<file path="src/rtl/mem_req_queue_if.sv">
// CPU request/response and cache-top request bus of the memory request queue.
// slave = the queue itself, master = whatever drives it (CPU stage plus cache top).
interface mem_req_queue_if #(
  parameter int ADDR_W = 27,
  parameter int DATA_W = 32
);
  logic              req_valid;
  logic              req_ready;
  logic [ADDR_W-1:0] req_addr;
  logic [DATA_W-1:0] req_wdata;
  logic              req_rw;
  logic              resp_valid;
  logic [DATA_W-1:0] resp_rdata;
  logic [ADDR_W-1:0] addr_dram;
  logic [DATA_W-1:0] din_dram;
  logic              rw_dram;
  logic              valid_dram;
  logic [DATA_W-1:0] dout_dram;
  logic              ready_dram;
  logic              busy;

  modport slave (
    input  req_valid, req_addr, req_wdata, req_rw, dout_dram, ready_dram,
    output req_ready, resp_valid, resp_rdata, addr_dram, din_dram, rw_dram,
           valid_dram, busy
  );

  modport master (
    output req_valid, req_addr, req_wdata, req_rw, dout_dram, ready_dram,
    input  req_ready, resp_valid, resp_rdata, addr_dram, din_dram, rw_dram,
           valid_dram, busy
  );
endinterface

</file>
<file path="src/rtl/mem_req_queue.sv">
// In-order CPU memory request queue that issues one request at a time to the cache top.
// Optional MEM_REQ_PERF_EN adds saturating perf_reqs / perf_stall / perf_wait counters.
module mem_req_queue #(
  parameter int DEPTH  = 4,
  parameter int ADDR_W = 27,
  parameter int DATA_W = 32
) (
  input  logic                  sys_clk,
  input  logic                  rst,
  mem_req_queue_if.slave        bus
`ifdef MEM_REQ_PERF_EN
  ,
  output logic [31:0]           perf_reqs,
  output logic [31:0]           perf_stall,
  output logic [31:0]           perf_wait
`endif
);

  localparam int CNT_W = $clog2(DEPTH + 1);
  localparam int PTR_W = $clog2(DEPTH);

  typedef enum logic [1:0] {
    IDLE,
    ISSUE,
    GAP
  } state_t;

  // Queue storage carries no reset; only pointers and count define its contents.
  logic [ADDR_W-1:0] q_addr [DEPTH];
  logic [DATA_W-1:0] q_data [DEPTH];
  logic [DEPTH-1:0]  q_rw;

  logic [PTR_W-1:0]  wr_ptr;
  logic [PTR_W-1:0]  rd_ptr;
  logic [CNT_W-1:0]  count;

  state_t            state;
  logic [ADDR_W-1:0] addr_dram_r;
  logic [DATA_W-1:0] din_dram_r;
  logic              rw_dram_r;
  logic              valid_dram_r;
  logic              resp_valid_r;
  logic [DATA_W-1:0] resp_rdata_r;

  logic full;
  logic push;
  logic pop;

  // Ready comes from the registered count alone, so a same-cycle pop never frees a slot.
  assign full = (count == CNT_W'(DEPTH));
  assign push = bus.req_valid && !full;
  assign pop  = (state == ISSUE) && bus.ready_dram;

  assign bus.req_ready  = !full;
  assign bus.busy       = (count != '0) || (state != IDLE);
  assign bus.addr_dram  = addr_dram_r;
  assign bus.din_dram   = din_dram_r;
  assign bus.rw_dram    = rw_dram_r;
  assign bus.valid_dram = valid_dram_r;
  assign bus.resp_valid = resp_valid_r;
  assign bus.resp_rdata = resp_rdata_r;

  always_ff @(posedge sys_clk) begin
    if (push) begin
      q_addr[wr_ptr] <= bus.req_addr;
      q_data[wr_ptr] <= bus.req_wdata;
      q_rw[wr_ptr]   <= bus.req_rw;
    end
  end

  always_ff @(posedge sys_clk) begin
    if (rst) begin
      wr_ptr <= '0;
      rd_ptr <= '0;
      count  <= '0;
    end else begin
      if (push) wr_ptr <= wr_ptr + 1'b1;
      if (pop)  rd_ptr <= rd_ptr + 1'b1;
      unique case ({push, pop})
        2'b10:   count <= count + 1'b1;
        2'b01:   count <= count - 1'b1;
        default: count <= count;
      endcase
    end
  end

  // The in-flight entry stays at the head until ready_dram, so rd_ptr always names it.
  always_ff @(posedge sys_clk) begin
    if (rst) begin
      state        <= IDLE;
      addr_dram_r  <= '0;
      din_dram_r   <= '0;
      rw_dram_r    <= 1'b0;
      valid_dram_r <= 1'b0;
      resp_valid_r <= 1'b0;
      resp_rdata_r <= '0;
    end else begin
      resp_valid_r <= 1'b0;
      unique case (state)
        IDLE: begin
          if (count != '0) begin
            addr_dram_r  <= q_addr[rd_ptr];
            din_dram_r   <= q_data[rd_ptr];
            rw_dram_r    <= q_rw[rd_ptr];
            valid_dram_r <= 1'b1;
            state        <= ISSUE;
          end
        end
        ISSUE: begin
          if (bus.ready_dram) begin
            valid_dram_r <= 1'b0;
            state        <= GAP;
            if (!rw_dram_r) begin
              resp_rdata_r <= bus.dout_dram;
              resp_valid_r <= 1'b1;
            end
          end
        end
        GAP: begin
          state <= IDLE;
        end
        default: begin
          state        <= IDLE;
          valid_dram_r <= 1'b0;
        end
      endcase
    end
  end

`ifdef MEM_REQ_PERF_EN
  function automatic logic [31:0] sat_inc(input logic [31:0] v);
    return (&v) ? v : v + 32'd1;
  endfunction

  always_ff @(posedge sys_clk) begin
    if (rst) begin
      perf_reqs  <= '0;
      perf_stall <= '0;
      perf_wait  <= '0;
    end else begin
      if (push)                  perf_reqs  <= sat_inc(perf_reqs);
      if (bus.req_valid && full) perf_stall <= sat_inc(perf_stall);
      if (state == ISSUE)        perf_wait  <= sat_inc(perf_wait);
    end
  end
`endif

endmodule

</file>
<file path="src/flat_wrapper.sv">
// flat-port wrapper written by rule: the top's interface ports become plain ports
module mem_req_queue_flat 
#(
  parameter int DEPTH  = 4,
  parameter int ADDR_W = 27,
  parameter int DATA_W = 32
)
  (sys_clk, rst, bus_req_valid, bus_req_addr, bus_req_wdata, bus_req_rw, bus_dout_dram, bus_ready_dram, bus_req_ready, bus_resp_valid, bus_resp_rdata, bus_addr_dram, bus_din_dram, bus_rw_dram, bus_valid_dram, bus_busy);
  mem_req_queue_if #(.ADDR_W(ADDR_W), .DATA_W(DATA_W)) bus_i ();
  input  logic sys_clk;
  input  logic rst;
  input wire logic [$bits(bus_i.req_valid)-1:0] bus_req_valid;
  input wire logic [$bits(bus_i.req_addr)-1:0] bus_req_addr;
  input wire logic [$bits(bus_i.req_wdata)-1:0] bus_req_wdata;
  input wire logic [$bits(bus_i.req_rw)-1:0] bus_req_rw;
  input wire logic [$bits(bus_i.dout_dram)-1:0] bus_dout_dram;
  input wire logic [$bits(bus_i.ready_dram)-1:0] bus_ready_dram;
  output wire logic [$bits(bus_i.req_ready)-1:0] bus_req_ready;
  output wire logic [$bits(bus_i.resp_valid)-1:0] bus_resp_valid;
  output wire logic [$bits(bus_i.resp_rdata)-1:0] bus_resp_rdata;
  output wire logic [$bits(bus_i.addr_dram)-1:0] bus_addr_dram;
  output wire logic [$bits(bus_i.din_dram)-1:0] bus_din_dram;
  output wire logic [$bits(bus_i.rw_dram)-1:0] bus_rw_dram;
  output wire logic [$bits(bus_i.valid_dram)-1:0] bus_valid_dram;
  output wire logic [$bits(bus_i.busy)-1:0] bus_busy;
  assign bus_i.req_valid = bus_req_valid;
  assign bus_i.req_addr = bus_req_addr;
  assign bus_i.req_wdata = bus_req_wdata;
  assign bus_i.req_rw = bus_req_rw;
  assign bus_i.dout_dram = bus_dout_dram;
  assign bus_i.ready_dram = bus_ready_dram;
  assign bus_req_ready = bus_i.req_ready;
  assign bus_resp_valid = bus_i.resp_valid;
  assign bus_resp_rdata = bus_i.resp_rdata;
  assign bus_addr_dram = bus_i.addr_dram;
  assign bus_din_dram = bus_i.din_dram;
  assign bus_rw_dram = bus_i.rw_dram;
  assign bus_valid_dram = bus_i.valid_dram;
  assign bus_busy = bus_i.busy;
  mem_req_queue #(.DEPTH(DEPTH), .ADDR_W(ADDR_W), .DATA_W(DATA_W)) u_core (.sys_clk(sys_clk), .rst(rst), .bus(bus_i));
endmodule
</file>
<file path="config.mk">
export PLATFORM = asap7
export DESIGN_NAME = mem_req_queue_flat
export DESIGN_NICKNAME = d
export VERILOG_FILES = /design/src/rtl/mem_req_queue_if.sv /design/src/rtl/mem_req_queue.sv /design/src/flat_wrapper.sv
export SDC_FILE = /design/constraint.sdc
export NUM_CORES = 1
export LEC_CHECK = 0
export BUFFER_PORTS_ARGS = -buffer_cell BUFx2_ASAP7_75t_R
export CAP_MARGIN = 20
export CORE_MARGIN = 1.5
export CORE_UTILIZATION = 35
export CORNER = TC
export CTS_CLUSTER_SIZE = 24
export DETAILED_ROUTE_END_ITERATION = 10
export PLACE_DENSITY = 0.64
export SLEW_MARGIN = 20
export SYNTH_ARGS = -nofsm -noshare
export SYNTH_HDL_FRONTEND = slang
export SYNTH_SLANG_ARGS = --single-unit
export TNS_END_PERCENT = 20
</file>
<file path="constraint.sdc">
# times in ps, capacitances in fF
create_clock -name sys_clk -period 790 [get_ports sys_clk]
set_clock_uncertainty 15 [all_clocks]
set_input_delay 118.5 -clock sys_clk [delete_from_list [all_inputs] [get_ports sys_clk]]
set_output_delay 118.5 -clock sys_clk [all_outputs]
set_load 2 [all_outputs]
</file>
<file path="asap7_excerpts/config.mk">
# From asap7/config.mk (excerpt)
# A value set with ?= is a default, which the design's own settings replace.
export DONT_USE_CELLS          = *x1p*_ASAP7* *xp*_ASAP7*
export DONT_USE_CELLS          += SDF* ICG*
export IO_PLACER_H             ?= M4
export IO_PLACER_V             ?= M5
export PLACE_DENSITY ?= 0.60
export MIN_ROUTING_LAYER       ?= M2
export MIN_CLK_ROUTING_LAYER   ?= M4
export MAX_ROUTING_LAYER       ?= M7
</file>
<file path="asap7_excerpts/tech.lef">
# From asap7/lef/asap7_tech_1x_201209.lef (excerpt)
LAYER M1
  TYPE ROUTING ;
  DIRECTION VERTICAL ;
  PITCH 0.036 ;
  WIDTH 0.018 ;
END M1
LAYER M2
  TYPE ROUTING ;
  DIRECTION HORIZONTAL ;
  WIDTH 0.018 ;
  PITCH 0.045 0.036 ;
END M2
LAYER M3
  TYPE ROUTING ;
  DIRECTION VERTICAL ;
  PITCH 0.036 ;
  WIDTH 0.018 ;
END M3
LAYER M4
  TYPE ROUTING ;
  DIRECTION HORIZONTAL ;
  PITCH 0.048 ;
  WIDTH 0.024 ;
END M4
LAYER M5
  TYPE ROUTING ;
  DIRECTION VERTICAL ;
  PITCH 0.048 ;
  WIDTH 0.024 ;
END M5
LAYER M6
  TYPE ROUTING ;
  DIRECTION HORIZONTAL ;
  PITCH 0.064 ;
  WIDTH 0.032 ;
END M6
LAYER M7
  TYPE ROUTING ;
  DIRECTION VERTICAL ;
  PITCH 0.064 ;
  WIDTH 0.032 ;
  TYPE ROUTING ;
  DIRECTION VERTICAL ;
END M7
# From asap7/lef/asap7sc7p5t_28_R_1x_220121a.lef (excerpt)
SITE asap7sc7p5t
  CLASS CORE ;
  SIZE 0.054 BY 0.270 ;
END asap7sc7p5t
</file>
<file path="asap7_excerpts/setRC.tcl">
# From asap7/setRC.tcl (excerpt)
# kohm/um and fF/um, for estimates until the routed wires are extracted.
set_layer_rc -layer M2 -resistance 4.62311E-02 -capacitance 1.84542E-01
set_layer_rc -layer M3 -resistance 3.63251E-02 -capacitance 1.53955E-01
set_layer_rc -layer M4 -resistance 2.03083E-02 -capacitance 1.89434E-01
set_layer_rc -layer M5 -resistance 1.93005E-02 -capacitance 1.71593E-01
set_layer_rc -layer M6 -resistance 1.18619E-02 -capacitance 1.76146E-01
set_layer_rc -layer M7 -resistance 1.25311E-02 -capacitance 1.47030E-01
set_wire_rc -signal -resistance 3.23151E-02 -capacitance 1.73323E-01
set_wire_rc -clock -resistance 5.13971E-02 -capacitance 1.44549E-01
</file>
<file path="asap7_excerpts/cells.lib">
/* Parts of the Liberty data used for synthesis and timing (excerpt, values as in the source). It
   holds, for a selection of cell families, the type with the most total area after synthesis (run
   1). It also covers part of the worst setup path after synthesis (run 1). Delay tables are given
   for some arcs of that path, cut to the rows and columns near its slews and loads. Where several
   tables fit an arc's edges, the slowest sets its delay; tables that set no delay on this path are
   left out. Units and nominal conditions, the same in each file, are given once. Other cells,
   attributes and tables are omitted. */
/* asap7/lib/NLDM/asap7sc7p5t_AO_RVT_TT_nldm_211120.lib.gz */
library (asap7sc7p5t_AO_RVT_TT_nldm_211120) {
  delay_model : table_lookup;
  capacitive_load_unit (1,ff);
  leakage_power_unit : "1pW";
  time_unit : "1ps";
  voltage_unit : "1V";
  nom_temperature : 25;
  nom_voltage : 0.7;
  operating_conditions (PVT_0P7V_25C) {
    process : 1;
    temperature : 25;
    voltage : 0.7;
  }
  lu_table_template (delay_template_7x7_x1) {
    variable_1 : input_net_transition;
    variable_2 : total_output_net_capacitance;
  }
  cell (AO21x1_ASAP7_75t_R) {
    area : 0.08748;
    leakage_power () {
      value : 121.333;
    }
    pin (Y) {
      direction : output;
      function : "(A1 * A2) + (B)";
      timing () {
        related_pin : "A2";
        timing_sense : positive_unate;
        timing_type : combinational;
        cell_rise (delay_template_7x7_x1) {
          index_1 ("10, 20");
          index_2 ("0.72, 1.44");
          values ( \
            "18.3292, 21.6238", \
            "21.2231, 24.5057" \
          );
        }
      }
    }
    pin (A1) {
      direction : input;
      capacitance : 0.556025;
      rise_capacitance : 0.556025;
      fall_capacitance : 0.547479;
    }
    pin (A2) {
      direction : input;
      capacitance : 0.57002;
      rise_capacitance : 0.57002;
      fall_capacitance : 0.56961;
    }
    pin (B) {
      direction : input;
      capacitance : 0.570737;
      rise_capacitance : 0.56451;
      fall_capacitance : 0.570737;
    }
  }
}
/* asap7/lib/NLDM/asap7sc7p5t_INVBUF_RVT_TT_nldm_220122.lib.gz */
library (asap7sc7p5t_INVBUF_RVT_TT_nldm_211120) {
  lu_table_template (delay_template_7x7_x1) {
    variable_1 : input_net_transition;
    variable_2 : total_output_net_capacitance;
  }
  cell (BUFx3_ASAP7_75t_R) {
    area : 0.08748;
    pin (Y) {
      direction : output;
      function : "A";
      timing () {
        related_pin : "A";
        timing_sense : positive_unate;
        timing_type : combinational;
        cell_fall (delay_template_7x7_x1) {
          index_1 ("5, 10");
          index_2 ("1.44, 2.88, 5.76, 11.52");
          values ( \
            "16.6395, 18.8667, 22.6254, 29.2754", \
            "18.3329, 20.5664, 24.3236, 30.9962" \
          );
        }
      }
    }
    pin (A) {
      direction : input;
      capacitance : 0.62959;
      rise_capacitance : 0.62959;
      fall_capacitance : 0.629566;
    }
  }
  cell (BUFx6f_ASAP7_75t_R) {
    area : 0.1458;
    pin (Y) {
      direction : output;
      function : "A";
      timing () {
        related_pin : "A";
        timing_sense : positive_unate;
        timing_type : combinational;
        cell_rise (delay_template_7x7_x1) {
          index_1 ("40, 80");
          index_2 ("2.88, 5.76, 11.52");
          values ( \
            "24.7103, 27.1907, 31.4782", \
            "31.5073, 34.1041, 38.4662" \
          );
        }
        cell_fall (delay_template_7x7_x1) {
          index_1 ("10, 20, 40");
          index_2 ("2.88, 5.76, 11.52");
          values ( \
            "17.6858, 19.9362, 23.7036", \
            "21.2604, 23.4789, 27.2467", \
            "27.2737, 29.6023, 33.501" \
          );
        }
      }
    }
    pin (A) {
      direction : input;
      capacitance : 1.20287;
      rise_capacitance : 1.20169;
      fall_capacitance : 1.20287;
    }
  }
}
/* asap7/lib/NLDM/asap7sc7p5t_OA_RVT_TT_nldm_211120.lib.gz */
library (asap7sc7p5t_OA_RVT_TT_nldm_211120) {
  lu_table_template (delay_template_7x7_x1) {
    variable_1 : input_net_transition;
    variable_2 : total_output_net_capacitance;
  }
  cell (OA211x2_ASAP7_75t_R) {
    area : 0.11664;
    leakage_power () {
      value : 158.446;
    }
    pin (Y) {
      direction : output;
      function : "(A1 * B * C) + (A2 * B * C)";
      timing () {
        related_pin : "B";
        timing_sense : positive_unate;
        timing_type : combinational;
        when : "(A1 * A2 * C)";
        cell_fall (delay_template_7x7_x1) {
          index_1 ("10, 20");
          index_2 ("1.44, 2.88");
          values ( \
            "36.8354, 40.8781", \
            "40.1358, 44.159" \
          );
        }
      }
    }
    pin (A1) {
      direction : input;
      capacitance : 0.488092;
      rise_capacitance : 0.483123;
      fall_capacitance : 0.488092;
    }
    pin (A2) {
      direction : input;
      capacitance : 0.516908;
      rise_capacitance : 0.516651;
      fall_capacitance : 0.516908;
    }
    pin (B) {
      direction : input;
      capacitance : 0.393812;
      rise_capacitance : 0.393812;
      fall_capacitance : 0.387549;
    }
    pin (C) {
      direction : input;
      capacitance : 0.404454;
      rise_capacitance : 0.404454;
      fall_capacitance : 0.395856;
    }
  }
}
/* asap7/lib/NLDM/asap7sc7p5t_SEQ_RVT_TT_nldm_220123.lib */
library (asap7sc7p5t_SEQ_RVT_TT_nldm_220123) {
  cell (DFFHQNx1_ASAP7_75t_R) {
    area : 0.2916;
    leakage_power () {
      value : 229.737;
    }
    pin (QN) {
      direction : output;
      function : "IQN";
    }
    pin (CLK) {
      direction : input;
      capacitance : 0.474736;
      rise_capacitance : 0.474467;
      fall_capacitance : 0.474736;
    }
    pin (D) {
      direction : input;
      capacitance : 0.558822;
      rise_capacitance : 0.558822;
      fall_capacitance : 0.555706;
    }
    ff (IQN,IQNN) {
      clocked_on : "CLK";
      next_state : "!D";
    }
  }
}
/* asap7/lib/NLDM/asap7sc7p5t_SIMPLE_RVT_TT_nldm_211120.lib.gz */
library (asap7sc7p5t_SIMPLE_RVT_TT_nldm_211120) {
  lu_table_template (delay_template_7x7_x1) {
    variable_1 : input_net_transition;
    variable_2 : total_output_net_capacitance;
  }
  cell (NAND2x1_ASAP7_75t_R) {
    area : 0.08748;
    leakage_power () {
      value : 91.2355;
    }
    pin (Y) {
      direction : output;
      function : "(!A) + (!B)";
    }
    pin (A) {
      direction : input;
      capacitance : 0.990183;
      rise_capacitance : 0.990183;
      fall_capacitance : 0.953971;
    }
    pin (B) {
      direction : input;
      capacitance : 0.990331;
      rise_capacitance : 0.988843;
      fall_capacitance : 0.990331;
    }
  }
  cell (NAND2x2_ASAP7_75t_R) {
    area : 0.1458;
    pin (Y) {
      direction : output;
      function : "(!A) + (!B)";
      timing () {
        related_pin : "B";
        timing_sense : negative_unate;
        timing_type : combinational;
        cell_rise (delay_template_7x7_x1) {
          index_1 ("5, 10, 20");
          index_2 ("2.88, 5.76, 11.52");
          values ( \
            "11.6375, 17.5814, 29.141", \
            "13.3457, 19.2224, 30.8196", \
            "16.9193, 22.8014, 34.3481" \
          );
        }
      }
    }
    pin (A) {
      direction : input;
      capacitance : 1.92205;
      rise_capacitance : 1.92205;
      fall_capacitance : 1.84754;
    }
    pin (B) {
      direction : input;
      capacitance : 2.03952;
      rise_capacitance : 2.03814;
      fall_capacitance : 2.03952;
    }
  }
}
</file>
**After elaboration in Yosys (flattened, before gate mapping)**

Memory sizes are Yosys's and may differ from the RTL's. A register that Yosys moved wholly into a read port is not among the register bits.
Cells that the tools add are included.

- Flip-flop bits (word level): 48
- Input port bits: 96
- Logic and storage cells: 58
- RAM bits: 236
- Memories: 2

- Add/sub/neg operators: 4
- Eq/ne operators: 7
- Mux-type cells: 15
- Bitwise gates (word level): 4
- Reduce and logical (&&, ||, !) cells: 14
- Magnitude comparators: 3

Memories:

| memory | words | width | rd ports | clocked after memory_dff | wr ports | line | RTL |
|---|---|---|---|---|---|---|---|
| u_core.q_data | 4 | 32 | 1 | 1 | 1 | mem_req_queue.sv:30 | `logic [DATA_W-1:0] q_data [DEPTH];` |
| u_core.q_addr | 4 | 27 | 1 | 1 | 1 | mem_req_queue.sv:29 | `logic [ADDR_W-1:0] q_addr [DEPTH];` |

Operator list:

| operator | count |
|---|---|
| 2-to-1 mux 1 bit | 7 |
| less-than comparator 2 x 3 -> 1 bit, second input constant | 2 |
| case mux 3 bit (2 select lines) | 1 |
| AND reduction 3 bit | 2 |
| adder 2 x 1 -> 2 bit, second input constant | 2 |
| bitwise mux 4 bit | 1 |
| equality test 2 x 1 -> 1 bit, second input constant | 2 |
| equality test 2 bit, second input constant | 2 |
| 2-to-1 mux 2 bit | 2 |
| NOT 1 bit | 4 |
| case mux 2 bit (2 select lines) | 1 |
| AND reduction 2 bit | 2 |
| nonzero test 2 bit | 2 |
| adder 3 x 1 -> 3 bit, second input constant | 1 |
| equality test 3 bit, second input constant | 1 |
| logical AND 1 bit | 3 |
| case mux 1 bit (3 select lines) | 1 |
| nonzero test 3 bit | 1 |
| OR reduction 3 bit | 1 |
| subtractor 3 x 1 -> 3 bit, second input constant | 1 |
| binary-select mux 1 bit (select 2 bit) | 1 |
| demux 1 bit (select 2 bit) | 1 |
| greater-or-equal comparator 2 x 1 -> 1 bit, second input constant | 1 |
| logical NOT 2 bit | 1 |
| 4 further kinds | 4 |

**Logic depth before layout (Yosys ltp)**

Gate-level depths: netlist (run 1).

- Word-level depth: 5
- Mapped depth: 7
- Mapped depth without buffers: 4

**Least setup slack after synthesis (run 1)**

OpenSTA, ideal clock, no wires.

- Path kind: input port to flip-flop
- From: input port bus_req_valid
- To: memory u_core.q_data[2][29]
- Path buffers: 3
- Arrival: 267.4 ps
- Cell stages on the path: 6
- Slack: 488.1 ps
- Library setup time: 19.5 ps
- Path through: BUFx3 -> OA211x2 -> BUFx6f -> NAND2x2 -> BUFx6f -> AO21x1

- Longest elaborated chain between the ends: 3

Ends and longest elaborated chain:

| element | line | RTL |
|---|---|---|
| start: declaration | flat_wrapper.sv:12 | `input wire logic [$bits(bus_i.req_valid)-1:0] bus_req_valid;` |
| logical AND 1 bit | mem_req_queue.sv:51 | `assign push = bus.req_valid && !full;` |
| 2-to-1 mux 1 bit | mem_req_queue.sv:64 | `if (push) begin` |
| 2-to-1 mux 1 bit (not written as such) | mem_req_queue.sv:66 | `q_data[wr_ptr] <= bus.req_wdata;` |
| end: declaration | mem_req_queue.sv:30 |  |

Every way passes these cells.

**Final worst setup path (run 1)**

- From: register u_core.wr_ptr[1]
- To: memory u_core.q_addr[2][9]

RTL lines:

| element | line | RTL |
|---|---|---|
| start: declaration | mem_req_queue.sv:33 | `logic [PTR_W-1:0] wr_ptr;` |
| start signal: assignment | mem_req_queue.sv:77 | `if (push) wr_ptr <= wr_ptr + 1'b1;` |
| end: declaration | mem_req_queue.sv:29 |  |

No word-level cell before the write port.

**The excerpt's cells in the synthesized netlist (run 1)**

Instances and area:

| library cell | count | area (sq um) |
|---|---|---|
| DFFHQNx1 | 343 | 100.019 |
| AO21x1 | 228 | 19.945 |
| NAND2x1 | 214 | 18.721 |
| OA211x2 | 155 | 18.079 |
| BUFx6f | 31 | 4.520 |
| BUFx3 | 18 | 1.575 |
| NAND2x2 | 2 | 0.292 |
| other types (23) | 792 | 59.763 |
| all cells | 1783 | 222.914 |

**Slew, load and delay along the worst setup path after synthesis (run 1)**

OpenSTA, ideal clock, no wires.

- Path kind: input port to flip-flop
- Arrival at the input port: 118.5 ps

Arc by arc:

| library cell | arc | transitions | input transition (ps) | load capacitance (fF) | cell delay (ps) | arrival at the output (ps) |
|---|---|---|---|---|---|---|
| BUFx3 | A -> Y | fall -> fall | 0.0 | 4.88 | 19.8 | 138.3 |
| OA211x2 | B -> Y | fall -> fall | 15.6 | 1.20 | 38.0 | 176.3 |
| BUFx6f | A -> Y | fall -> fall | 14.8 | 6.36 | 22.0 | 198.3 |
| NAND2x2 | B -> Y | fall -> rise | 12.0 | 7.21 | 22.8 | 221.2 |
| BUFx6f | A -> Y | rise -> rise | 42.5 | 5.70 | 27.6 | 248.7 |
| AO21x1 | A2 -> Y | rise -> rise | 13.7 | 0.56 | 18.7 | 267.4 |

- Arrival: 267.4 ps
- Data required time: 755.5 ps
- Slack: 488.1 ps

==> summary.txt, run 1 <==
Yosys
  • Top FF cell, synth: DFFHQNx1
  • Mean post-synth cell area: roughly 0.13 um^2
  • Cell variety after synth: 30
  • Synthesized net count: approximately 1,900
  • Synth area leaders: DFFHQNx1 45%, AO21x1 8.9%, NAND2x1 8.4%
  • Async SR Flop Fraction: 0%
  • YS warnings: 1
  • Cell taking the most area after synthesis: DFFHQNx1
  • Post-synthesis register bit count: 343
  • Cells after Synth: 1,783
  • Netlist Area Pre-Place: ~220 um^2
  • Seq/Total Area, Yosys: between 40% and 50%
  • Synth top area share: 44.9%

Job
  • Max-cap violations: 0

Detailed routing
  • Routed WL: 4690 um
  • M3 Wirelength: ~2200 um
  • M4 WL: 349 um
  • Final ANT Viol Nets: 0
  • First drt pass iteration count: 4
  • Via Count: ~15,000
  • Remaining DRCs: 0
  • WL per Instance: 2.22 um
  • M2 wire length: roughly 1900 um
  • Initial drt markers: roughly 380
  • Avg Vias per Cell: 6.95

Floorplan
  • Full die area: roughly 800 um^2
  • Overall die width: ~28 um
  • Core Area: 633 um^2
  • # IOs: 192
  • # rows: 93
  • Initial Utilization: 35.2%
  • Die Span Y: between 20 and 30 um

Min path
  • Worst hold start: rst
  • HP Class: in2reg

Final layout
  • Ant diodes: 0
  • Fraction of layout instances using a drive strength above 1: between 20% and 30%
  • Reg area: approximately 100 um^2
  • Multi-input gate area: approximately 97 um^2
  • Fin nets: 1,968
  • P&R area growth vs syn: 8.00%
  • Fillcell total: ~3,100

Clock network
  • Worst-Skew Late Latency: around 92 ps
  • Post-CTS Hold Buffers: 0
  • Setup bufs post-CTS: 0
  • Clk slew on worst S/H paths: about 17 ps
  • H-tree depth: 1
  • Clock tree buffer depth: 3
  • PostCTS Resize Cnt: 0
  • CTS Sinks: about 340
  • CTS tree: built
  • CTS buffer count: 20
  • Cell chosen for the clock root: BUFx8

Pwr
  • P_sw: ~550 uW
  • Power Total: 1860 uW
  • Reg power frac: between 40% and 50%
  • Comb power frac: between 20% and 30%
  • Leak Pwr: 0.199 uW
  • Clock share of power: 22.0%
  • Sw Ratio: 29.7%
  • Pwr Density: 7720 mW/mm^2
  • Cell Int Power: 1310 uW
  • VDD IR max: between 2000 and 2500 uV

Timing
  • Final setup violation count: 0
  • Tcrit/Tclk final: 58.7%
  • Post-route setup slack: around 330 ps
  • Final Hold Viols: 0
  • Max_slew headroom: 10.4%
  • Fin Setup TNS: 0 ps
  • FMAX: around 2200 MHz
  • Final Hold Slack: 34.9 ps
  • RSZ-0062 raised after global routing: false
  • Minimum clock period: between 400 and 500 ps
  • Least-Margin Pin Slew: 287 ps
  • Slew Viols, Final: 0

Critical path
  • Setup Crit Path Kind: reg2reg
  • CP Launch Point: u_core.wr_ptr[1]
  • Worst R2R Start: u_core.wr_ptr[1]
  • CP Max Fanout: 60
  • Required time worst endpoint: ~850 ps
  • Worst Setup End Kind: register
  • Crit path DAT: 523 ps
  • CP Launch Type: register

Global route
  • GRT Total Usage: 6.94%
  • Vias in the first global route: 13,800
  • First-pass GRT wire length: ~7200 um
  • Gr ovfl total: 0
  • Largest net degree at the start of global routing: 92

Placed design
  • Final HPWL DP: approximately 2900 um
  • Number of port buffers: 191
  • Place WS: between 300 and 400 ps
  • Placer congestion estimate: roughly 0.53

Run status
  • Status: finished clean
==> cell usage after synthesis (2+ instances only) <==
| cell type | count |
|---|---|
| AND3x1 | 102 |
| AND2x2 | 7 |
| OR2x2 | 2 |
| OA211x2 | 155 |
| AO21x2 | 16 |
| NAND2x2 | 2 |
| INVx1 | 282 |
| OAI21x1 | 2 |
| OA21x2 | 6 |
| NOR2x1 | 126 |
| AND3x2 | 20 |
| BUFx3 | 18 |
| AOI211x1 | 2 |
| BUFx2 | 75 |
| BUFx4f | 11 |
| AND2x4 | 2 |
| OR4x1 | 2 |
| AOI21x1 | 61 |
| DFFHQNx1 | 343 |
| AND4x1 | 3 |
| BUFx6f | 31 |
| NAND2x1 | 214 |
| AO21x1 | 228 |
| BUFx12f | 3 |
| OR3x1 | 65 |
==> flip-flops by register name, summed over array words and instances, names as in the netlist <==
| register | cells |
|---|---|
| u_core.bus.din_dram | 32 |
| u_core.bus.resp_rdata | 32 |
| u_core.q_addr | 108 |
| u_core.bus.resp_valid | 1 |
| u_core.bus.addr_dram | 27 |
| u_core.state | 2 |
| u_core.bus.valid_dram | 1 |
| u_core.q_data | 128 |
| u_core.count | 3 |
| u_core.rd_ptr | 2 |
| u_core.wr_ptr | 2 |
| u_core.bus.rw_dram | 1 |
| u_core.q_rw | 4 |
==> per-layer routing <==
| metal | GRT usage (%) | share of wire, % | vias to the layer above |
|---|---|---|---|
| M2 | 15.8 | 40 | 7887 |
| M4 | 1.48 | 7.4 | 176 |
| M3 | 14.1 | 47 | 710 |
| M1 | - | - | 5949 |
| M5 | 2.27 | 5.0 | 0 |
| M6 | 0 | 0 | 0 |
| M7 | 0 | 0 | - |
==> power groups by stage <==
stage / clock network, uW / logic, uW / registers [uW]
finish: 409 / 539 / 911
CTS: 413 / 539 / 912
global placement: 0 / 532 / 928
global route: 427 / 572 / 921
detailed placement: 0 / 537 / 929
floorplan: 0 / 476 / 913
==> metrics by stage <==
stage / instances / cell area [um^2] / utilization, %
6_report: 2118 / 241 / 38.0
5_1_grt: 2118 / 241 / 38.0
4_1_cts: 2116 / 240 / 37.9
3_5_place_dp: 2081 / 232 / 36.6
3_3_place_gp: 2081 / 232 / 36.6
2_1_floorplan: 1783 / 223 / -
==> area by class of cell <==
cell class                      count  share of cell area [%]
Clock buffer                       31                    3.46
Clock inverter                      4                   0.157
Inverter                          283                    5.16
Multi-Input combinational cell   1019                    40.2
Sequential cell                   343                    41.6
Tap cell                          233                    2.82
Timing Repair Buffer              205                    6.58
==> cells in the final DEF, fill, tap and decap left out, drive strengths merged, types with 3 or more instances in the layout <==
cell type,instances
DFFHQN,343
INV,287
AO21,244
BUF,236
NAND2,216
OA211,155
NOR2,126
AND3,122
OR3,65
AOI21,61
AND2,9
OA21,6
AND4,3
==> worst max-delay path, cell delays in order (launching register included) <==
cell and delay (ps):
DFFHQNx3 112, BUFx3 95, INVx2 37, BUFx3 91
AND3x1 48, AO21x1 17
==> cells by family (layout without fill, tap and decap cells) <==
logic type / after synthesis / count (layout) / synth area share (%)
flops: 343 / 343 / 44.9
xor+xnor: 1 / 1 / 0.0719
buf+inv: 421 / 523 / 11.7
compound gates: 472 / 472 / 21.7
simple gates: 546 / 546 / 21.7
==> worst paths after layout <==
kind,to,slack (ps),cells past startpoint
max,u_core.q_addr[2][9],326,5
min,u_core.state[0],35,2
max reg2reg,u_core.q_addr[2][9],326,5
min reg2reg,u_core.q_data[2][29],51,2
Note: power is estimated with default switching activity, not from simulation.
==> run 2, diff against run 1 <==
==> constraint.sdc (replaced) <==
# times in ps, capacitances in fF
create_clock -name sys_clk -period 440 [get_ports sys_clk]
set_clock_uncertainty 15 [all_clocks]
set_input_delay 66 -clock sys_clk [delete_from_list [all_inputs] [get_ports sys_clk]]
set_output_delay 66 -clock sys_clk [all_outputs]
set_load 2 [all_outputs]
==> run 2 against run 1 <==
- sequential share of layout area fell by 2.1 points
- combinational power rose by 85%
- final area rose by 5.4%
- sequential power rose by 79%
- clock-buffer cell count fell by 1
- non-clock buffer count rose by 169
- first-iteration DRC count rose by 19%
- setup slack got worse by 240 ps
- die area did not move
- core utilization rose by 2.1 points
- clock power rose by 71%
- routed wire length rose by 4.7%
- highest routed layer unchanged
==> summary.txt, run 2 (same netlist as run 1, synthesis figures left out) <==
Run status
  • Status: finished clean

Timing
  • Fin Setup TNS: 0 ps (unchanged)
  • Final setup violation count: 0 (unchanged)
  • Slew Viols, Final: 0 (unchanged)
  • Final Hold Viols: 0 (unchanged)
  • Tcrit/Tclk final: ~80%
  • Minimum clock period: ~350 ps
  • RSZ-0062 raised after global routing: false
  • Least-Margin Pin Slew: 194 ps (-93.0 ps)
  • FMAX: ~2800 MHz
  • Max_slew headroom: 39.5% (+29 points)

Placed design
  • Placer congestion estimate: 0.546 (+2.2%)
  • Final HPWL DP: 2980 um (+3.5%)
  • Post-placement cell count: 2,094 (+0.62%)
  • Number of port buffers: 191 (unchanged)

Clock network
  • Worst-Skew Late Latency: 94 ps (+2 ps)
  • CTS buffer count: 21 (+5.0%)
  • CTS Sinks: 343 (unchanged)
  • CTS tree: built
  • Clock tree buffer depth: 3 (unchanged)
  • Clk slew on worst S/H paths: 18 ps (about the same)
  • Setup bufs post-CTS: 0 (unchanged)
  • Cell chosen for the clock root: BUFx8
  • H-tree depth: 1 (unchanged)

Detailed routing
  • Final ANT Viol Nets: 0 (unchanged)
  • Remaining DRCs: 0 (unchanged)
  • Via Count: 15,500 (+5.5%)
  • Initial drt markers: 448 (+19%)
  • Routed WL: 4910 um (+4.7%)
  • First drt pass iteration count: 4 (unchanged)
  • WL per Instance: 2.15 um (-3.1%)
  • Avg Vias per Cell: 6.78 (-2.4%)

Final layout
  • Fillcell total: 3,181 (+2.6%)
  • P&R area growth vs syn: 13.8%
  • Commonest non-fill, non-tap cell in the layout: BUFx2
  • Fin nets: 2,138 (+8.6%)
  • Most frequent cells in the layout: 352 x BUFx2, 340 x DFFHQNx1, 280 x INVx1
  • Ant diodes: 0 (unchanged)
  • Max reg flops: 128 (unchanged)
  • Most flops, register: u_core.q_data
  • Non-Filler Instances: 2,289 (+8.1%)
  • Fraction of layout instances using a drive strength above 1: 30.6% (+6.3 points)
  • Biggest regs: u_core.q_data x128, u_core.q_addr x108

Critical path
  • Crit path DAT: 273 ps (-250 ps)
  • Setup Crit Path Kind: reg2out
  • Required time worst endpoint: 359 ps (-490 ps)
  • CP Max Fanout: 6 (-90%)
  • Worst Setup End Kind: output pin
  • CP Launch Type: register

Floorplan
  • Full die area: 797 um^2 (unchanged)
  • Initial Utilization: 35.2% (unchanged)
  • Core Area: 633 um^2 (unchanged)
  • Die Span Y: 28.2 um (unchanged)
  • # rows: 93 (unchanged)
  • # IOs: 192 (unchanged)
  • Overall die width: 28.2 um (unchanged)

Pwr
  • Power Total: 3330 uW (+79%)
  • VDD IR max: 3640 uV (+60%)
  • Pwr Density: 13,100 mW/mm^2 (+70%)
  • Leak Pwr: 0.212 uW (+6.5%)

Global route
  • Largest net degree at the start of global routing: 121 (+32%)
  • Gr ovfl total: 0 (unchanged)
  • Vias in the first global route: 14,600 (+6.2%)
  • GRT Total Usage: 7.25% (+0.31 points)
  • First-pass GRT wire length: 7570 um (+4.6%)

Job
  • Max-cap violations: 0 (unchanged)

Min path
  • HP Class: in2reg
==> run 2: cell types whose count changed in the layout (fill, tap and decap cells not counted), sizes merged <==
cell     delta
BUF       +168
CKINVDC     +2
INV         +1
==> run 2: final timing paths <==
check / startpoint / to / slack, ps / cells past startpoint
max: u_core.count[1] / bus_busy / 86 / 4
min: bus_req_wdata[5] / u_core.q_data[0][5] / 3 / 3
max reg2reg: u_core.rd_ptr[0] / u_core.bus.addr_dram[6] / 107 / 5
min reg2reg: u_core.q_data[2][29] / u_core.q_data[2][29] / 51 / 2
==> run 2: critical path: stages, from the launching register on <==
cell and delay, ps:
DFFHQNx1 80, AND2x4 33, AND4x1 32, INVx1 11, BUFx2 22
==> run 2: metrics by stage <==
step	utilization (%)	hold slack [ps]	setup slack, ps	cell area [um^2]
6_report	40.1	3.21	86.1	254
2_1_floorplan	-	48.3	180	223
3_5_place_dp	36.9	50.4	109	234
5_1_grt	40.1	0.178	75.4	254
3_3_place_gp	36.9	49.6	112	234
4_1_cts	40.0	0.162	85.0	253
==> run 2: layout make-up <==
cell class | instances | area [um^2] | share of cell area, %
clock buffer | 30 | 7.48 | 2.95
clock inverter | 7 | 1.14 | 0.448
inverter | 283 | 12.4 | 4.90
multi-input combinational | 1019 | 96.9 | 38.2
sequential | 343 | 100 | 39.4
tap | 233 | 6.79 | 2.68
timing repair buffer | 374 | 29.0 | 11.4
==> run 2: per-layer routing <==
metal / routed length [um] / vias to the layer above / GRT usage [%] / part of all wire, %
M7: 0 / - / 0 / 0
M6: 0 / 0 / 0 / 0
M5: 170 / 0 / 1.75 / 3.5
M4: 372 / 172 / 1.59 / 7.6
M3: 2460 / 723 / 15.5 / 50
M2: 1910 / 8342 / 16.1 / 39
M1: - / 6290 / - / -
==> run 2: power by group <==
| part | switching [uW] | internal (uW) | total (uW) |
|---|---|---|---|
| clock | 337 | 361 | 698 |
| sequential | 209 | 1420 | 1630 |
| combinational | 460 | 539 | 999 |
==> run 2: repair_timing <==
action | 4_1_cts | 5_1_grt
resized for setup | 0 | 0
hold buffers | 148 | 10
hold endpoints to repair | 276 | 15
==> run 3, diff against run 2 <==
--- a/config.mk
+++ b/config.mk
@@ -5,6 +5,7 @@
 export SDC_FILE = /design/constraint.sdc
 export NUM_CORES = 1
 export LEC_CHECK = 0
+export ABC_AREA = 1
 export BUFFER_PORTS_ARGS = -buffer_cell BUFx2_ASAP7_75t_R
 export CAP_MARGIN = 20
 export CORE_MARGIN = 1.5
@@ -12,7 +13,7 @@
 export CORNER = TC
 export CTS_CLUSTER_SIZE = 24
 export DETAILED_ROUTE_END_ITERATION = 10
-export PLACE_DENSITY = 0.64
+export PLACE_DENSITY = 0.66
 export SLEW_MARGIN = 20
 export SYNTH_ARGS = -nofsm -noshare
 export SYNTH_HDL_FRONTEND = slang
==> constraint.sdc (replaced) <==
# times in ps, capacitances in fF
create_clock -name sys_clk -period 310 [get_ports sys_clk]
set_clock_uncertainty 15 [all_clocks]
set_input_delay 46.5 -clock sys_clk [delete_from_list [all_inputs] [get_ports sys_clk]]
set_output_delay 46.5 -clock sys_clk [all_outputs]
set_load 2 [all_outputs]
==> run 3 against run 2 <==
- combinational power increased by 31%
- clock power up 46%
- register-to-register slack got worse by 100 ps
- sequential power rose by 37%
- critical endpoint is now u_core.q_data[3][5]
- global-route usage up 0.059 points
- largest cell class unchanged
- non-clock buffer count grew 154
- setup slack worse by 81 ps
- critical path depth rose by 3
- final area is 1.5% higher
- highest routed layer unchanged
- flip-flop and latch count did not move
- clock-buffer cell count decreased by 1
- die area is 4.7% lower
==> summary.txt, run 3 <==
Clock network
  • CTS buffer count: 21 (unchanged)
  • Clock tree buffer depth: 3 (unchanged)
  • Clk slew on worst S/H paths: 17 ps (about the same)
  • CTS Sinks: 343 (unchanged)
  • Cell chosen for the clock root: BUFx8
  • Worst-Skew Late Latency: 93 ps (about the same)
  • CTS tree: built
  • H-tree depth: 1 (unchanged)

Placed design
  • Number of port buffers: 191 (unchanged)
  • Final HPWL DP: 2980 um (+0.19%)
  • Place WS: 4.06 ps (-105 ps)
  • Placed Area: 227 um^2 (-3.0%)
  • Placer congestion estimate: 0.535 (-2.0%)

Run status
  • Status: finished clean

Critical path
  • CP Max Fanout: 30 (+24)
  • Worst Setup End Kind: register
  • Crit path DAT: 368 ps (+95 ps)
  • Flop-to-flop setup slack: 5 ps (-102 ps)
  • Required time worst endpoint: 374 ps (+15 ps)
  • Worst reg-to-reg path cell count: 7 (+2)
  • Setup Crit Path Kind: reg2reg
  • CP Launch Type: register
  • Worst R2R Start: u_core.count[1]
  • Reg-to-Reg End: u_core.q_data[3][5]

Timing
  • Fin Setup TNS: 0 ps (unchanged)
  • Final setup violation count: 0 (unchanged)
  • Slew Viols, Final: 0 (unchanged)
  • Final Hold Viols: 0 (unchanged)
  • Max_slew headroom: 53.6% (+14 points)
  • Minimum clock period: between 300 and 400 ps
  • Post-route setup slack: 5.19 ps (-80.9 ps)
  • RSZ-0062 raised after global routing: true
  • FMAX: between 3000 and 4000 MHz
  • Tcrit/Tclk final: a little over nine tenths
  • Final Hold Slack: 2.87 ps (-0.339 ps)
  • Least-Margin Pin Slew: 148 ps (-45.1 ps)

Final layout
  • Most frequent cells in the layout: 485 x BUFx2, 341 x DFFHQNx1, 330 x AO21x1
  • P&R area growth vs syn: 21.9%
  • Fin nets: 2,155 (+0.80%)
  • Fin area: 258 um^2 (+1.5%)
  • Ant diodes: 0 (unchanged)
  • Max reg flops: 128 (unchanged)
  • Biggest regs: u_core.q_data x128, u_core.q_addr x108
  • Fraction of layout instances using a drive strength above 1: 34.4% (+3.8 points)
  • Most flops, register: u_core.q_data
  • Commonest non-fill, non-tap cell in the layout: BUFx2

Global route
  • Gr ovfl total: 0 (unchanged)
  • First-pass GRT wire length: 7380 um (-2.5%)
  • GRT Total Usage: 7.31% (+0.059 points)
  • Largest net degree at the start of global routing: 90 (-26%)
  • Vias in the first global route: 14,400 (-1.8%)

Yosys
  • Synthesized net count: 1,725 (-8.2%)
  • Post-synth top cells: 343 x DFFHQNx1, 331 x AO21x1, 254 x NAND2x1
  • Netlist Area Pre-Place: 211 um^2 (-5.2%)
  • Mean post-synth cell area: 0.130 um^2 (+3.8%)
  • Synth top area share: 47.3% (+2.5 points)
  • Synth area leaders: DFFHQNx1 47%, AO21x1 14%, NAND2x1 11%
  • YS warnings: 1 (unchanged)
  • Cell taking the most area after synthesis: DFFHQNx1
  • Top-count cell post-synth: DFFHQNx1
  • Post-synthesis register bit count: 343 (unchanged)
  • Seq/Total Area, Yosys: 47.3% (+2.5 points)
  • Cell variety after synth: 24 (-20%)
  • Async SR Flop Fraction: 0% (unchanged)
  • Top FF cell, synth: DFFHQNx1
  • Cells after Synth: 1,629 (-8.6%)

Pwr
  • Cell Int Power: 3230 uW (+39%)
  • Sw Ratio: 29.3% (-0.93 points)
  • Clock share of power: 22.3% (+1.3 points)
  • VDD IR max: 4410 uV (+21%)
  • Leak Pwr: 0.230 uW (+8.7%)
  • Reg power frac: 49.0% (about the same)
  • Comb power frac: 28.7% (-1.3 points)
  • P_sw: 1340 uW (+33%)
  • Pwr Density: 17,700 mW/mm^2 (+35%)

Detailed routing
  • Initial drt markers: 210 (-53%)
  • First drt pass iteration count: 4 (unchanged)
  • Routed WL: 4780 um (-2.7%)
  • Remaining DRCs: 0 (unchanged)
  • Avg Vias per Cell: 6.77 (-0.23%)
  • Final ANT Viol Nets: 0 (unchanged)
  • WL per Instance: 2.12 um (-1.1%)
  • Via Count: 15,200 (-1.8%)

Floorplan
  • # rows: 90 (-3.2%)
  • Initial Utilization: 35.5% (+0.27 points)
  • # IOs: 192 (unchanged)
  • Overall die width: 27.6 um (-2.4%)
  • Core Area: 596 um^2 (-5.9%)
  • Full die area: 760 um^2 (-4.7%)
  • Die Span Y: 27.6 um (-2.4%)

Job
  • Max-cap violations: 0 (unchanged)

Min path
  • HP Class: in2reg
  • Hold Path Depth: 5 (+2)
  • Hold EP: u_core.q_addr[1][5]
  • Worst hold start: bus_req_addr[5]
## run 3: changes by cell type after synthesis, moves of 60 or more
cell	before	now
OA21x2	6	96
INVx1	282	154
OA211x2	155	32
AOI21x1	61	1
OAI21x1	2	122
AO21x1	228	331
OR3x1	65	3
## run 3: repair_timing
item                                    4_1_cts  5_1_grt
setup buffers                                 2        3
endpoints found under the setup margin        1       50
pin swaps                                     1        2
hold endpoints to repair                    279        3
hold buffers                                291        2
resized for setup                             1        8
gates cloned                                  0        1
## run 3: cell type report
| type | count | area [um^2] |
|---|---|---|
| fillers | 2856 | 338 |
| flip-flops and latches | 343 | 100 |
| multi-input cells | 1009 | 94.8 |
| repair buffers | 528 | 41.7 |
| clock buffers | 29 | 7.60 |
| inverters | 156 | 6.93 |
| well taps | 180 | 5.25 |
| clock inverters | 8 | 1.34 |
## run 3: power groups by stage
stage          Combinational [uW]  Clock, uW  Sequential (uW)
6_report                     1310       1020             2240
5_1_grt                      1380       1070             2260
4_1_cts                      1310       1040             2240
3_5_place_dp                 1220          0             2280
3_3_place_gp                 1210          0             2280
2_1_floorplan                 999          0             2250
## run 3: worst max path at each step
stage / start / end / slack [ps] / cells after the start
4_1_cts: u_core.count[1] / bus_req_ready / 0.3 / 4
6_report: u_core.count[1] / u_core.q_data[3][5] / 5 / 7
3_5_place_dp: u_core.count[0] / u_core.q_addr[0][4] / 4 / 7
5_1_grt: u_core.count[1] / bus_req_ready / -0.9 / 4
2_1_floorplan: u_core.count[0] / u_core.q_addr[2][26] / 19 / 7
3_3_place_gp: u_core.count[0] / u_core.q_data[0][22] / 14 / 7
## run 3: critical path, cell delays in order (launching register included)
cell	delay, ps
DFFHQNx1	66
NAND2x2	26
OAI21x1	18
OR3x2	48
BUFx6f	30
NAND2x2	21
OA21x2	24
BUFx2	17
## run 3: per-stage QoR
step	util, %	total power (uW)	instances
detailed placement	38.0	3510	1917
CTS	43.1	4590	2247
global route	43.3	4710	2253
finish	43.3	4570	2253
floorplan	-	3250	1629
global placement	38.0	3490	1917
## run 3: logic make-up after synthesis
group | share of synthesized area (%)
buf+inv | 7.87
simple gates | 17.7
flops | 47.3
compound gates | 27.0
xor+xnor | 0.152
## run 3: metal layers
metal  vias up  GRT usage [%]  part of all wire [%]  routed length (um)
M1        6173              -                     -                   -
M2        8284           17.1                    41                1960
M3         678           15.1                    48                2290
M4         112           1.84                   8.3                 397
M5           0           1.32                   2.7                 130
M6           0              0                     0                   0
M7           -              0                     0                   0
